**src/rtl/cell_write_arbiter.sv**
```systemverilog
// cell_write_arbiter: owns the character-memory write port. Two engines (edit, search)
// post cell writes with a req/ack handshake and are served round-robin. A built-in
// clear sweep writes a blank cell to every grid position.
//
// Ports
//   clk, resetn                      clock, asynchronous active-low reset
//   sL                               large-char mode, selects grid bounds
//   e_req/e_x/e_y/e_ascii/e_col      edit request, held with data until e_ack
//   e_ack                            one-cycle pulse: edit request consumed
//   s_req/s_x/s_y/s_ascii/s_col      search request, same rules
//   s_ack                            one-cycle pulse: search request consumed
//   clr_req                          pulse: start clear sweep
//   clr_busy                         high while the sweep runs
//   clr_done                         one-cycle pulse after the last sweep write
//   oor                              one-cycle pulse: acked request out of range, dropped
//   wrx/wry/wren/wascii/wcolour      registered write port to memory_controller
module cell_write_arbiter #(
  parameter int unsigned COLS_S     = 80,
  parameter int unsigned ROWS_S     = 60,
  parameter int unsigned COLS_L     = 40,
  parameter int unsigned ROWS_L     = 30,
  parameter logic [6:0]  CLR_ASCII  = 7'h20,
  parameter logic [5:0]  CLR_COLOUR = 6'h3F
) (
  input  logic       clk,
  input  logic       resetn,
  input  logic       sL,
  input  logic       e_req,
  input  logic [6:0] e_x,
  input  logic [5:0] e_y,
  input  logic [6:0] e_ascii,
  input  logic [5:0] e_col,
  output logic       e_ack,
  input  logic       s_req,
  input  logic [6:0] s_x,
  input  logic [5:0] s_y,
  input  logic [6:0] s_ascii,
  input  logic [5:0] s_col,
  output logic       s_ack,
  input  logic       clr_req,
  output logic       clr_busy,
  output logic       clr_done,
  output logic       oor,
  output logic [6:0] wrx,
  output logic [5:0] wry,
  output logic       wren,
  output logic [6:0] wascii,
  output logic [5:0] wcolour
);

  // Bounds are one bit wider than the counters so 128 columns / 64 rows fit.
  localparam logic [7:0] ColsS = 8'(COLS_S);
  localparam logic [6:0] RowsS = 7'(ROWS_S);
  localparam logic [7:0] ColsL = 8'(COLS_L);
  localparam logic [6:0] RowsL = 7'(ROWS_L);

  typedef enum logic [1:0] {StIdle, StClear, StDone} state_e;

  state_e     state_q, state_d;
  logic       ptr_q, ptr_d;  // 1: last grant went to search
  logic [7:0] cols_q, cols_d;
  logic [6:0] rows_q, rows_d;
  logic [6:0] cx_q, cx_d;
  logic [5:0] cy_q, cy_d;

  logic       e_ack_d, s_ack_d, oor_d, wren_d, clr_busy_d, clr_done_d;
  logic [6:0] wrx_d, wascii_d;
  logic [5:0] wry_d, wcolour_d;

  logic [7:0] cols_live;
  logic [6:0] rows_live;
  logic       elig_e, elig_s, grant_e, grant_s;
  logic [6:0] g_x, g_ascii;
  logic [5:0] g_y, g_col;
  logic       g_in_range, sweep_last_x, sweep_last;

  assign cols_live = sL ? ColsL : ColsS;
  assign rows_live = sL ? RowsL : RowsS;

  // A requester being acked this cycle still shows its old req; skip it.
  assign elig_e  = e_req & ~e_ack;
  assign elig_s  = s_req & ~s_ack;
  assign grant_e = elig_e & (~elig_s | ptr_q);
  assign grant_s = elig_s & ~grant_e;

  assign g_x        = grant_s ? s_x     : e_x;
  assign g_y        = grant_s ? s_y     : e_y;
  assign g_ascii    = grant_s ? s_ascii : e_ascii;
  assign g_col      = grant_s ? s_col   : e_col;
  assign g_in_range = ({1'b0, g_x} < cols_live) && ({1'b0, g_y} < rows_live);

  assign sweep_last_x = ({1'b0, cx_q} == cols_q - 8'd1);
  assign sweep_last   = sweep_last_x && ({1'b0, cy_q} == rows_q - 7'd1);

  always_comb begin
    state_d    = state_q;
    ptr_d      = ptr_q;
    cols_d     = cols_q;
    rows_d     = rows_q;
    cx_d       = cx_q;
    cy_d       = cy_q;
    e_ack_d    = 1'b0;
    s_ack_d    = 1'b0;
    oor_d      = 1'b0;
    wren_d     = 1'b0;
    clr_busy_d = 1'b0;
    clr_done_d = 1'b0;
    wrx_d      = wrx;
    wry_d      = wry;
    wascii_d   = wascii;
    wcolour_d  = wcolour;
    unique case (state_q)
      StIdle: begin
        if (clr_req) begin
          state_d    = StClear;
          cols_d     = cols_live;
          rows_d     = rows_live;
          cx_d       = '0;
          cy_d       = '0;
          clr_busy_d = 1'b1;
        end else if (grant_e || grant_s) begin
          ptr_d   = grant_s;
          e_ack_d = grant_e;
          s_ack_d = grant_s;
          if (g_in_range) begin
            wren_d    = 1'b1;
            wrx_d     = g_x;
            wry_d     = g_y;
            wascii_d  = g_ascii;
            wcolour_d = g_col;
          end else begin
            oor_d = 1'b1;
          end
        end
      end
      StClear: begin
        wren_d    = 1'b1;
        wrx_d     = cx_q;
        wry_d     = cy_q;
        wascii_d  = CLR_ASCII;
        wcolour_d = CLR_COLOUR;
        if (sweep_last) begin
          state_d = StDone;
        end else begin
          clr_busy_d = 1'b1;
          if (sweep_last_x) begin
            cx_d = '0;
            cy_d = cy_q + 6'd1;
          end else begin
            cx_d = cx_q + 7'd1;
          end
        end
      end
      StDone: begin
        clr_done_d = 1'b1;
        state_d    = StIdle;
      end
      default: state_d = StIdle;
    endcase
  end

  always_ff @(posedge clk or negedge resetn) begin
    if (!resetn) begin
      state_q  <= StIdle;
      ptr_q    <= 1'b1;
      cols_q   <= '0;
      rows_q   <= '0;
      cx_q     <= '0;
      cy_q     <= '0;
      e_ack    <= 1'b0;
      s_ack    <= 1'b0;
      oor      <= 1'b0;
      wren     <= 1'b0;
      clr_busy <= 1'b0;
      clr_done <= 1'b0;
      wrx      <= '0;
      wry      <= '0;
      wascii   <= '0;
      wcolour  <= '0;
    end else begin
      state_q  <= state_d;
      ptr_q    <= ptr_d;
      cols_q   <= cols_d;
      rows_q   <= rows_d;
      cx_q     <= cx_d;
      cy_q     <= cy_d;
      e_ack    <= e_ack_d;
      s_ack    <= s_ack_d;
      oor      <= oor_d;
      wren     <= wren_d;
      clr_busy <= clr_busy_d;
      clr_done <= clr_done_d;
      wrx      <= wrx_d;
      wry      <= wry_d;
      wascii   <= wascii_d;
      wcolour  <= wcolour_d;
    end
  end

endmodule

```
**config.mk**
```make
export PLATFORM = ihp-sg13g2
export DESIGN_NAME = cell_write_arbiter
export DESIGN_NICKNAME = d
export VERILOG_FILES = /design/src/rtl/cell_write_arbiter.sv
export SDC_FILE = /design/constraint.sdc
export NUM_CORES = 1
export LEC_CHECK = 0
export BUFFER_PORTS_ARGS = -buffer_cell sg13g2_buf_2
export CAP_MARGIN = 20
export CORE_UTILIZATION = 31
export DETAILED_ROUTE_END_ITERATION = 8
export GPL_ROUTABILITY_DRIVEN = 0
export HOLD_SLACK_MARGIN = 0.02
export PLACE_DENSITY = 0.51
export SYNTH_ARGS = -nofsm -noshare
export SYNTH_HDL_FRONTEND = slang
export SYNTH_SLANG_ARGS = --single-unit
export TNS_END_PERCENT = 20
```
**constraint.sdc**
```tcl
create_clock -name clk -period 1.7 [get_ports clk]
set_clock_uncertainty 0.1 [all_clocks]
set_input_delay 0.17 -clock clk [delete_from_list [all_inputs] [get_ports clk]]
set_output_delay 0.17 -clock clk [all_outputs]
set_load 0.01 [all_outputs]
```
# Word level (Yosys, flattened, before mapping)
# Index checks and enable logic that the tools add are counted.
# totals
register_bits	63
in_bits	58
out_inout_bits	32
word_cells	105
# classes
add_sub_neg	4
magnitude_cmp	2
n_eq_ne	11
muxes	51
n_bitwise	10
reduce_logical	11
# op_table
operator	n
two-way mux 7 bit	12
two-way mux 6 bit	12
one-hot mux 7 bit (2 select lines)	3
one-hot mux 6 bit (2 select lines)	3
two-way mux 1 bit	16
inequality test 2 bit (second input constant)	7
== test 7 x 8 -> 1 bit	1
AND reduction 4 bit	2
subtractor 8 x 1 -> 8 bit (second input constant)	1
adder 7 x 1 -> 7 bit (second input constant)	1
== test 6 x 7 -> 1 bit	1
less-than comparator 7 bit	1
subtractor 7 x 1 -> 7 bit (second input constant)	1
adder 6 x 1 -> 6 bit (second input constant)	1
less-than comparator 6 bit	1
AND reduction 3 bit	2
NOT 1 bit	5
bitwise AND 1 bit	4
two-way mux 2 bit	2
one-hot mux 1 bit (2 select lines)	2
one-hot mux 2 bit (2 select lines)	1
AND reduction 2 bit	2
== test 2 x 1 -> 1 bit (second input constant)	1
== test 2 bit (second input constant)	1
other kinds (5)	6

# Depth between registers and ports, before layout
# Gate-level depths: netlist of the first run.
# logic_depth
word_depth	14
ltp_mapped	9
ltp_nobuf	6

# Worst setup path after synthesis of the first run
# OpenSTA, ideal clock, no wires.
# synth_timing
path_type	register -> register
from	register e_ack
to	register wcolour[0]
setup_time_ps	122
arrival_ps	1230
required_time_ps	1478
slack_ps	249
path_stages_with_launch	10
n_path_buf	3
period_less_slack_ps	1451
cell_sequence	dfrbpq_1 -> nand2b_1 -> o21ai_1 -> buf_4 -> mux2_1 -> a21o_1 -> buf_4 -> nand2_2 -> buf_8 -> mux2_1
# synth_between
elab_chain_cells	10
elab_cells_between_ends	19
classes_between	order compare: 2; eq/ne: 2; mux: 7; bitwise: 5; reduce/logical: 3
# synth_rtl
element	line_no	rtl
start: declaration	33	output logic e_ack,
start signal: assignment	187	e_ack <= e_ack_d;
NOT 1 bit *	81	assign elig_e = e_req & ~e_ack;
bitwise AND 1 bit *	81	
bitwise AND 1 bit *	83	assign grant_e = elig_e & (~elig_s | ptr_q);
NOT 1 bit	84	assign grant_s = elig_s & ~grant_e;
bitwise AND 1 bit	84	
two-way mux 7 bit, or another cell as far along	86	assign g_x = grant_s ? s_x : e_x;
less-than comparator 7 bit, or another cell as far along	90	assign g_in_range = ({1'b0, g_x} < cols_live) && ({1'b0, g_y} < rows_live);
logical AND 1 bit or two-way mux 6 bit (tied branches)	90, 121	
inequality test 2 bit (no source line) or two-way mux 6 bit (tied branches)	-	
AND reduction 4 bit (no source line) or one-hot mux 6 bit (2 select lines) (tied branches)	-	
end signal: assignment	196	wcolour <= wcolour_d;
end: declaration	48	output logic [5:0] wcolour
# Every way passes the cells marked *; elsewhere a longest branch is shown, timed or not. The select of a mux whose other input is x is not followed.
# A chain may end at the register's enable or synchronous reset.

# Worst setup path in the final report of the first run
# layout_timing
from	register e_ack
to	register wascii[4]
# layout_between
elab_chain_cells	10
elab_cells_between_ends	19
classes_between	order compare: 2; eq/ne: 2; mux: 7; bitwise: 5; reduce/logical: 3
# layout_rtl
element	line_no	rtl
NOT 1 bit *	81	
bitwise AND 1 bit *	81	
bitwise AND 1 bit *	83	
NOT 1 bit	84	
bitwise AND 1 bit	84	
two-way mux 7 bit, or another cell as far along	86	
less-than comparator 7 bit, or another cell as far along	90	
logical AND 1 bit or two-way mux 7 bit (tied branches)	90, 121	
inequality test 2 bit (no source line) or two-way mux 7 bit (tied branches)	-	
AND reduction 4 bit (no source line) or one-hot mux 7 bit (2 select lines) (tied branches)	-	
end signal: assignment	195	wascii <= wascii_d;
end: declaration	47	output logic [6:0] wascii,
# Marked as above.

==> results by group, run 1 <==
Power and ir drop
  • Combinational power share: 9.4%
  • Switching power: ~0.39 mW
  • Internal Power: approximately 1.8 mW
  • Total Power: 2.214 mW
  • Worst vdd ir: approximately 4.5 mV
  • Power share of the clock group: 22.1%
  • Sw Share: 17.50%
  • Leak: 710.5 nW
  • Seq pwr share: 68.6%
  • Pwr dens: 330.9 nW/µm²

Outcome
  • Outcome: completed

Setup path
  • Crit path from: e_ack
  • Critical path peak fanout: 6
  • Worst endpoint required time: 1.70 ns
  • Most used cell, CP: buf_2
  • Crit path buf inv count: 3
  • Slowest stage delay, CP: 0.22 ns
  • Setup crit start kind: flip-flop
  • Worst EP arrival: 1.58 ns
  • Crit Path Class: reg2reg
  • Crit-path cells: nand2b_1 > o21ai_1 > buf_2 > buf_2 > nand3b_1 > and3_1 > buf_1 > a21oi_1 > nor3_1
  • Slowest-stage cell, CP: and3_1
  • CP top delay family: simple AND/OR/NAND/NOR gates
  • RR Startpoint: e_ack
  • CP Capture Type: flip-flop

Logic synthesis
  • Synth Area per Inst: 15.53 µm²
  • #FFs+latches synth: 51
  • Yosys top cell by area: dfrbpq_1
  • Synthesized area: 5559 µm²
  • YS warnings: 1
  • Post-Syn Instances: 358
  • Post-synthesis sequential area ratio: 44.94%
  • Post-synthesis cell type count: 30
  • Syn_nets: 416
  • Synth top area cells: dfrbpq_1 (45%), mux2_1 (9.5%), o21ai_1 (4.9%)
  • Area share of the largest cell type after synthesis: 44.94%

Floorplan
  • Die W: ~170 µm
  • Row cnt: 35
  • Tap Count: 0
  • Initial Utilization: 31.49%
  • Die H: ~170 µm
  • Die Area: approximately 29000 µm²
  • Core Footprint: ~18000 µm²
  • Top Ports: 90

Timing
  • Tcrit/Tclk final: 92.90%
  • Post-layout min period: 1.579 ns
  • Max Slew Vio Count: 0
  • Final Setup Violations: 0
  • Setup TNS: 0 ns
  • Fin Hold WS: 0.06646 ns
  • RSZ-0062 raised after global routing: no
  • Hold Vio Cnt, Final: 0
  • Pins over their fanout limit: 0
  • Maximum clock frequency: 0.6332 GHz
  • Worst slew pin tran: about 0.28 ns
  • Max-slew headroom: 88.80%

Detailed routing
  • Final ANT Viol Nets: 0
  • First-pass detailed-route iteration total: 4
  • DRC violations left: 0
  • Wire per inst: 27.14 µm
  • Vias: 2948
  • Routed vias/inst: around 6.1
  • Routed wire length: between 10000 and 15000 µm
  • 1st-iter DRT viols: 193

Finish
  • Most frequent cells in the layout: buf_2 (94), dfrbpq_1 (51), buf_1 (40), nor2_1 (30), o21ai_1 (30)
  • Area Overhead vs Synth: 20.37%
  • Share of cells above drive strength 1: 22.63%
  • Final Instance Area: 6692 µm²
  • Layout Nets: 541
  • Commonest non-fill, non-tap cell in the layout: buf_2
  • Final core utilization: 37.90%
  • Fillers: around 1200
  • ANT cells: 0

Global routing
  • First-pass GRT wire length: between 20000 and 25000 µm
  • Initial antenna violation count: 0
  • Largest net degree at the start of global routing: 9
  • GR Overflow Total: 0
  • Total track usage: 6.238%
  • Number of global-route vias before repair: 3026

Place
  • PortBufs: between 80 and 90
  • Area after DPL: 6523 µm²
  • DP HPWL: 10790 µm

CTS
  • CTS Buffer Depth: 2
  • CTS tree: built
  • Clock Pin Slew Worst Setup and Hold Paths: 0.05 ns
  • Root buffer cell: buf_4
  • Max H-tree Level: 3
  • CTS buffer count: 9
  • # clock sinks: 51
  • Later-pin clock latency in the skew report: 0.24 ns

Min path
  • Hold Path Class: in2async

Job
  • Max Cap Viol: 0
## synth_stat cells
library cell  number
dfrbpq_1          51
nor2_1            30
o21ai_1           30
mux2_1            29
nand3_1           26
a21oi_1           22
inv_1             22
nor3_1            21
nand2_1           19
nor2b_1           16
nand4_1           15
buf_1             13
nand2b_1          12
and2_1             9
a21o_1             7
a221oi_1           7
buf_4              5
nor4_1             5
a22oi_1            4
buf_2              3
buf_8              2
nand3b_1           2
and3_1             1
mux2_2             1
nand2_2            1
nor2b_2            1
or2_1              1
or3_1              1
or4_1              1
xor2_1             1
## power groups by stage
stage / Sequential (mW) / Combinational, mW / Clock, mW
3_5_place_dp: 1.54 / 0.208 / 0
4_1_cts: 1.52 / 0.210 / 0.502
5_1_grt: 1.52 / 0.227 / 0.548
2_1_floorplan: 1.54 / 0.113 / 0
3_3_place_gp: 1.54 / 0.206 / 0
6_report: 1.52 / 0.208 / 0.488
## layer usage
metal   vias to the layer above  routed length (µm)  global-route usage [%]
Metal4                        0                 203                       0
Metal1                     1553                   -                       -
Metal5                        -                   0                       0
Metal2                     1347                6770                   15.43
Metal3                       48                6218                   10.09
## logic make-up after synthesis
| kind of cell | share of synthesized area (%) |
|---|---|
| flip-flops | 44.94 |
| XOR/XNOR | 0.2611 |
| AO/OA/AOI/OAI | 12.69 |
| AND/OR/NAND/NOR | 25.78 |
| buffers and inverters | 6.495 |
| multiplexers | 9.824 |
## final timing paths
| check | end | slack [ns] | cells after the start |
|---|---|---|---|
| setup / recovery | wascii[4] | 0.12 | 9 |
| hold / removal | wry[5] | 0.07 | 1 |
| setup reg to reg | wascii[4] | 0.12 | 9 |
| hold reg to reg | clr_done | 0.18 | 1 |
| max in group asynchronous | wrx[3] | 0.96 | 3 |
| min in group clk | cols_q[4] | 0.07 | 2 |
## area by class of cell
class	count	area, µm²	share of cell area (%)
repair buffers	137	1205	18.00
flip-flops and latches	51	2498	37.34
clock inverters	5	27.22	0.4067
inverters	22	119.8	1.790
clock buffers	9	130.6	1.952
multi-input cells	262	2711	40.51
## flip-flops by register name (all words and copies together), names as in the netlist
name	count
wry	6
oor	1
clr_busy	1
state_q	2
cols_q	1
ptr_q	1
wascii	7
cx_q	7
wrx	7
cy_q	6
wcolour	6
s_ack	1
clr_done	1
e_ack	1
rows_q	2
wren	1
## what timing repair did
action | in CTS | in global routing
hold buffers | 0 | 0
endpoints found under the setup margin | 0 | 1
setup buffers | 0 | 0
resized for setup | 0 | 1
## stage by stage
stage | setup slack, ns | cells
final | 0.1207 | 486
after global placement | 0.1549 | 472
after detailed placement | 0.1022 | 472
after floorplan | 0.2485 | 358
after CTS | 0.1080 | 486
after global routing | 0.008060 | 486
No activity file was read; power rests on OpenSTA's default activity.
==> run 2: changes to the inputs <==
Clock period 1.7 ns to 2 ns, I/O delays scaled along.
==> run 2 against run 1 <==
  * Sequential share of layout area grew 0.36 points
  * Critical endpoint is now wrx[1]
  * Setup slack gained 0.23 ns
  * Cell count shrank 1.4%
  * Largest power group unchanged
==> results by group, run 2 (synthesized netlist as in run 1, its figures left out) <==
Outcome
  • Outcome: completed

CTS
  • Clock Pin Slew Worst Setup and Hold Paths: 0.05 ns (about the same)
  • Root buffer cell: buf_4
  • CTS Buffer Depth: 2 (unchanged)
  • Cts hold-fix bufs: 0 (unchanged)
  • Max H-tree Level: 3 (unchanged)
  • Later-pin clock latency in the skew report: 0.24 ns (about the same)
  • CTS tree: built
  • # clock sinks: 51 (unchanged)
  • CTS buffer count: 9 (unchanged)

Power and ir drop
  • Leak: 714.2 nW (+0.52%)
  • Pwr dens: 283.4 nW/µm² (-14%)
  • Worst vdd ir: 2.486 mV (-44%)

Place
  • PortBufs: 89 (unchanged)
  • Pre-CTS WS: 0.1379 ns (+0.03569 ns)
  • DP HPWL: 10780 µm (-0.13%)

Finish
  • Final core utilization: 37.54% (-0.36 points)
  • Layout Nets: 534 (-1.3%)
  • Area Overhead vs Synth: 19.22%
  • Most frequent cells in the layout: buf_2 (89), dfrbpq_1 (51), buf_1 (37), nor2_1 (30), o21ai_1 (30)
  • Commonest non-fill, non-tap cell in the layout: buf_2
  • Share of cells above drive strength 1: 21.92% (-0.71 points)
  • Fillers: 1178 (+0.26%)
  • ANT cells: 0 (unchanged)
  • Largest regs: cx_q (7), wascii (7), wrx (7)

Detailed routing
  • Wl on Metal2: 6791 µm (+0.31%)
  • DRC violations left: 0 (unchanged)
  • DR WL Metal3: 6371 µm (+2.5%)
  • Top layer in use: Metal4
  • 1st-iter DRT viols: 114 (-41%)
  • Wire per inst: 27.77 µm (+2.3%)
  • Vias: 2901 (-1.6%)
  • Routed wire length: 13300 µm (+0.83%)
  • Routed length on Metal4: 139 µm (-32%)
  • First-pass detailed-route iteration total: 4 (unchanged)
  • Final ANT Viol Nets: 0 (unchanged)
  • Routed vias/inst: 6.056 (-0.16%)

Timing
  • Post-layout min period: 1.645 ns (+0.06549 ns)
  • Maximum clock frequency: 0.6080 GHz (-4.0%)
  • Worst slew pin tran: 0.4368 ns (+0.1560 ns)
  • Pins over their fanout limit: 0 (unchanged)
  • Max-slew headroom: 82.58% (-6.2 points)
  • Final Setup Violations: 0 (unchanged)
  • RSZ-0062 raised after global routing: no
  • Setup TNS: 0 ns (unchanged)
  • Max Slew Vio Count: 0 (unchanged)
  • Worst setup margin: 0.3552 ns (+0.2345 ns)
  • Tcrit/Tclk final: 82.24% (-11 points)
  • Hold Vio Cnt, Final: 0 (unchanged)

Setup path
  • Worst endpoint required time: 2.02 ns (+0.32 ns)
  • Worst EP arrival: 1.66 ns (+0.08 ns)
  • Critical path peak fanout: 7 (+1)
  • Crit Path Class: reg2reg
  • Setup crit start kind: flip-flop
  • CP Capture Type: flip-flop

Floorplan
  • Die W: 168.9 µm (unchanged)
  • Tap Count: 0 (unchanged)
  • Top Ports: 90 (unchanged)
  • Initial Utilization: 31.49% (unchanged)
  • Core Footprint: 17650 µm² (unchanged)
  • Row cnt: 35 (unchanged)
  • Die H: 168.9 µm (unchanged)
  • Die Area: 28530 µm² (unchanged)

Global routing
  • Number of global-route vias before repair: 3111 (+2.8%)
  • Initial antenna violation count: 0 (unchanged)
  • Largest net degree at the start of global routing: 9 (unchanged)
  • GR Overflow Total: 0 (unchanged)
  • Total track usage: 6.426% (+0.19 points)
  • First-pass GRT wire length: 20740 µm (+3.3%)

Min path
  • Hold Path Class: in2async

Job
  • Max Cap Viol: 0 (unchanged)
run 2: area by class of cell:
| class | count | area (µm²) | share of cell area [%] |
|---|---|---|---|
| Sequential cell | 51 | 2498 | 37.70 |
| Inverter | 22 | 119.8 | 1.807 |
| Clock buffer | 9 | 130.6 | 1.971 |
| Clock inverter | 5 | 27.22 | 0.4106 |
| Timing Repair Buffer | 130 | 1152 | 17.38 |
| Multi-Input combinational cell | 262 | 2700 | 40.73 |
run 2: worst max-delay path, cell delays in order, from the launching register on:
cell	delay (ns)
dfrbpq_1	0.19
nand2b_1	0.11
o21ai_1	0.11
buf_4	0.14
buf_1	0.17
nand3_1	0.12
buf_1	0.13
nand3_1	0.09
buf_1	0.18
nand3_1	0.12
nand4_1	0.06
run 2: per-layer routing:
layer	track usage [%]	vias up
Metal3	10.99	22
Metal5	0	-
Metal2	15.13	1340
Metal4	0	0
Metal1	-	1539
run 2: worst paths after layout:
check | from | endpoint | slack, ns | cells past startpoint
max | e_ack | wrx[1] | 0.36 | 10
min | resetn | rows_q[4] | 0.07 | 1
max reg2reg | e_ack | wrx[1] | 0.36 | 10
min reg2reg | state_q[0] | clr_done | 0.19 | 1
max in group asynchronous | resetn | wcolour[0] | 1.21 | 3
min in group clk | sL | cols_q[4] | 0.08 | 2
run 2: through the flow:
step / instance area (µm²) / hold slack, ns / total power [mW] / std cells
CTS: 6613 / 0.05650 / 1.894 / 478
floorplan: 5559 / 0.1523 / 1.405 / 358
global placement: 6456 / 0.1694 / 1.480 / 464
global route: 6628 / 0.04794 / 1.950 / 479
detailed placement: 6456 / 0.1729 / 1.481 / 464
finish: 6628 / 0.06774 / 1.879 / 479
run 2: report_power, final:
| part | total, mW | internal, mW | switching [mW] |
|---|---|---|---|
| logic | 0.174 | 0.0857 | 0.0882 |
| registers | 1.29 | 1.29 | 0.000529 |
| clock network | 0.414 | 0.174 | 0.240 |
| total | 1.88 | 1.55 | 0.328 |
run 2: what timing repair did:
item,4_1_cts,5_1_grt
setup buffers,0,1
endpoints found under the setup margin,0,15
gates resized for setup,0,0
==> run 3: changes to the inputs <==
Clock period 2 ns to 1.64 ns, I/O delays scaled along.
==> run 3 against run 2 <==
  * Hold slack worse by 0.0082 ns
  * First-iteration DRC count increased by 43%
  * Sequential power increased by 22%
  * Sequential share of layout area fell by 1.4 points
  * Critical path type unchanged
  * Largest cell class unchanged
  * Largest power group unchanged
==> results by group, run 3 (synthesized netlist as in run 1, its figures left out) <==
Detailed routing
  • Final ANT Viol Nets: 0 (unchanged)
  • 1st-iter DRT viols: 163 (+43%)
  • DRC violations left: 0 (unchanged)
  • Routed vias/inst: 6.072 (+0.26%)
  • Wire per inst: 26.98 µm (-2.8%)
  • Vias: 3030 (+4.4%)
  • First-pass detailed-route iteration total: 5 (+1)
  • Routed wire length: 13460 µm (+1.2%)

Finish
  • Commonest non-fill, non-tap cell in the layout: buf_2
  • Largest regs: cx_q (7), wascii (7), wrx (7)
  • Final Instance Area: 6882 µm² (+3.8%)
  • Final core utilization: 38.98% (+1.4 points)
  • ANT cells: 0 (unchanged)
  • Most frequent cells in the layout: buf_2 (102), dfrbpq_1 (50), buf_1 (40), nor2_1 (30), o21ai_1 (30)
  • Layout Nets: 554 (+3.7%)
  • Area Overhead vs Synth: 23.79%
  • Share of cells above drive strength 1: 26.25% (+4.3 points)

Global routing
  • Total track usage: 6.217% (-0.21 points)
  • Number of global-route vias before repair: 3053 (-1.9%)
  • First-pass GRT wire length: 20070 µm (-3.2%)
  • GR Overflow Total: 0 (unchanged)
  • Largest net degree at the start of global routing: 9 (unchanged)
  • Initial antenna violation count: 0 (unchanged)

Job
  • Max Cap Viol: 0 (unchanged)

Power and ir drop
  • Seq pwr share: 67.9% (-0.8 points)
  • Combinational power share: 10.4% (+1.1 points)
  • Worst vdd ir: 5.004 mV (+100%)
  • Pwr dens: 336.9 nW/µm² (+19%)
  • Sw Share: 17.61% (+0.14 points)
  • Total Power: 2.319 mW (+23%)
  • Power share of the clock group: 21.8% (-0.2 points)
  • Internal Power: 1.910 mW (+23%)
  • Leak: 710.2 nW (-0.56%)
  • Switching power: 0.4084 mW (+24%)

CTS
  • Max H-tree Level: 3 (unchanged)
  • Later-pin clock latency in the skew report: 0.24 ns (about the same)
  • Root buffer cell: buf_4
  • CTS Buffer Depth: 2 (unchanged)
  • CTS buffer count: 9 (unchanged)
  • Clock Pin Slew Worst Setup and Hold Paths: 0.05 ns (about the same)
  • CTS tree: built
  • # clock sinks: 51 (unchanged)

Setup path
  • Worst EP arrival: 1.60 ns (-0.06 ns)
  • Slowest stage delay, CP: 0.20 ns (about the same)
  • CP Capture Type: flip-flop
  • Worst reg-to-reg setup slack: 0.06 ns (-0.30 ns)
  • Critical path peak fanout: 7 (unchanged)
  • Worst endpoint required time: 1.66 ns (-0.36 ns)
  • Crit Path Class: reg2reg
  • Slowest-stage cell, CP: mux2_2
  • Setup crit start kind: flip-flop
  • Crit-path cells: nand2b_1 > o21ai_1 > buf_4 > buf_2 > mux2_2 > a21o_2 > buf_8 > buf_4 > nand4_1 > nand4_1

Floorplan
  • Row cnt: 35 (unchanged)
  • Initial Utilization: 31.49% (unchanged)
  • Die W: 168.9 µm (unchanged)
  • Tap Count: 0 (unchanged)
  • Core Footprint: 17650 µm² (unchanged)
  • Die Area: 28530 µm² (unchanged)
  • Die H: 168.9 µm (unchanged)
  • Top Ports: 90 (unchanged)

Min path
  • Hold Path Class: in2reg

Timing
  • Pins over their fanout limit: 0 (unchanged)
  • Max Slew Vio Count: 0 (unchanged)
  • Maximum clock frequency: 0.6322 GHz (+4.0%)
  • RSZ-0062 raised after global routing: yes
  • Post-layout min period: 1.582 ns (-0.06293 ns)
  • Tcrit/Tclk final: 96.46% (+14 points)
  • Worst setup margin: 0.05813 ns (-0.2971 ns)
  • Max-slew headroom: 87.98% (+5.4 points)
  • Worst slew pin tran: 0.3013 ns (-0.1355 ns)
  • Setup TNS: 0 ns (unchanged)
  • Final Setup Violations: 0 (unchanged)
  • Hold Vio Cnt, Final: 0 (unchanged)

Place
  • DP HPWL: 10770 µm (about the same)
  • PortBufs: 89 (unchanged)
  • Pre-CTS WS: -0.04700 ns (-0.1849 ns)
  • Area after DPL: 6534 µm² (+1.2%)

Outcome
  • Outcome: completed
run 3: cell count changes in the layout (fill, tap and decap cells not counted), moves of 2 or more:
cell and delta:
a21oi_1 -2, a21oi_2 +2, buf_1 +3, buf_2 +13
buf_4 +2, buf_8 +2, nor3_1 -3, nor3_2 +3
run 3: power groups by stage:
stage / registers, mW / logic, mW / clock network (mW)
2_1_floorplan: 1.60 / 0.117 / 0
3_3_place_gp: 1.60 / 0.216 / 0
3_5_place_dp: 1.60 / 0.219 / 0
4_1_cts: 1.57 / 0.222 / 0.520
5_1_grt: 1.57 / 0.261 / 0.563
6_report: 1.57 / 0.240 / 0.505
run 3: layer usage:
layer,vias up,routed length (µm),part of all wire (%),global-route usage (%)
Metal1,1583,-,-,-
Metal4,2,358,2.7,0
Metal3,72,6326,47,10.48
Metal2,1373,6772,50,14.82
Metal5,-,5,0.037,0
run 3: worst paths after layout:
| check | start | endpoint | cells after the start |
|---|---|---|---|
| setup reg to reg | e_ack | wry[0] | 10 |
| min in group asynchronous | resetn | wry[2] | 1 |
| max in group asynchronous | resetn | wrx[3] | 3 |
| hold reg to reg | state_q[0] | clr_done | 1 |
| hold / removal | sL | cols_q[4] | 2 |
| setup / recovery | e_ack | wry[0] | 10 |
run 3: what timing repair did:
action / CTS / global route
cloned: 0 / 0
setup buffers: 2 / 12
setup endpoints to repair: 8 / 26
hold buffers: 0 / 0
pin swaps: 0 / 3
gates resized for setup: 0 / 20
run 3: critical path: cells and delay by family (launching register included):
kind | cells | cell delay [ns]
and+or+nand+nor | 3 | 0.24
muxes | 1 | 0.20
buffers and inverters | 4 | 0.42
AOI/OAI and AO/OA | 2 | 0.33
DFF | 1 | 0.19
run 3: through the flow:
step | hold slack [ns] | std cells
after CTS | 0.04180 | 487
final | 0.05953 | 499
after global routing | 0.04173 | 499
after global placement | 0.1712 | 471
after floorplan | 0.1362 | 358
after detailed placement | 0.1750 | 471
run 3: area by class of cell:
cell class | instances | area (µm²)
multi-input combinational | 262 | 2736
fill | 1130 | 10770
inverter | 22 | 119.8
sequential | 51 | 2500
clock inverter | 5 | 27.22
timing repair buffer | 150 | 1368
clock buffer | 9 | 130.6
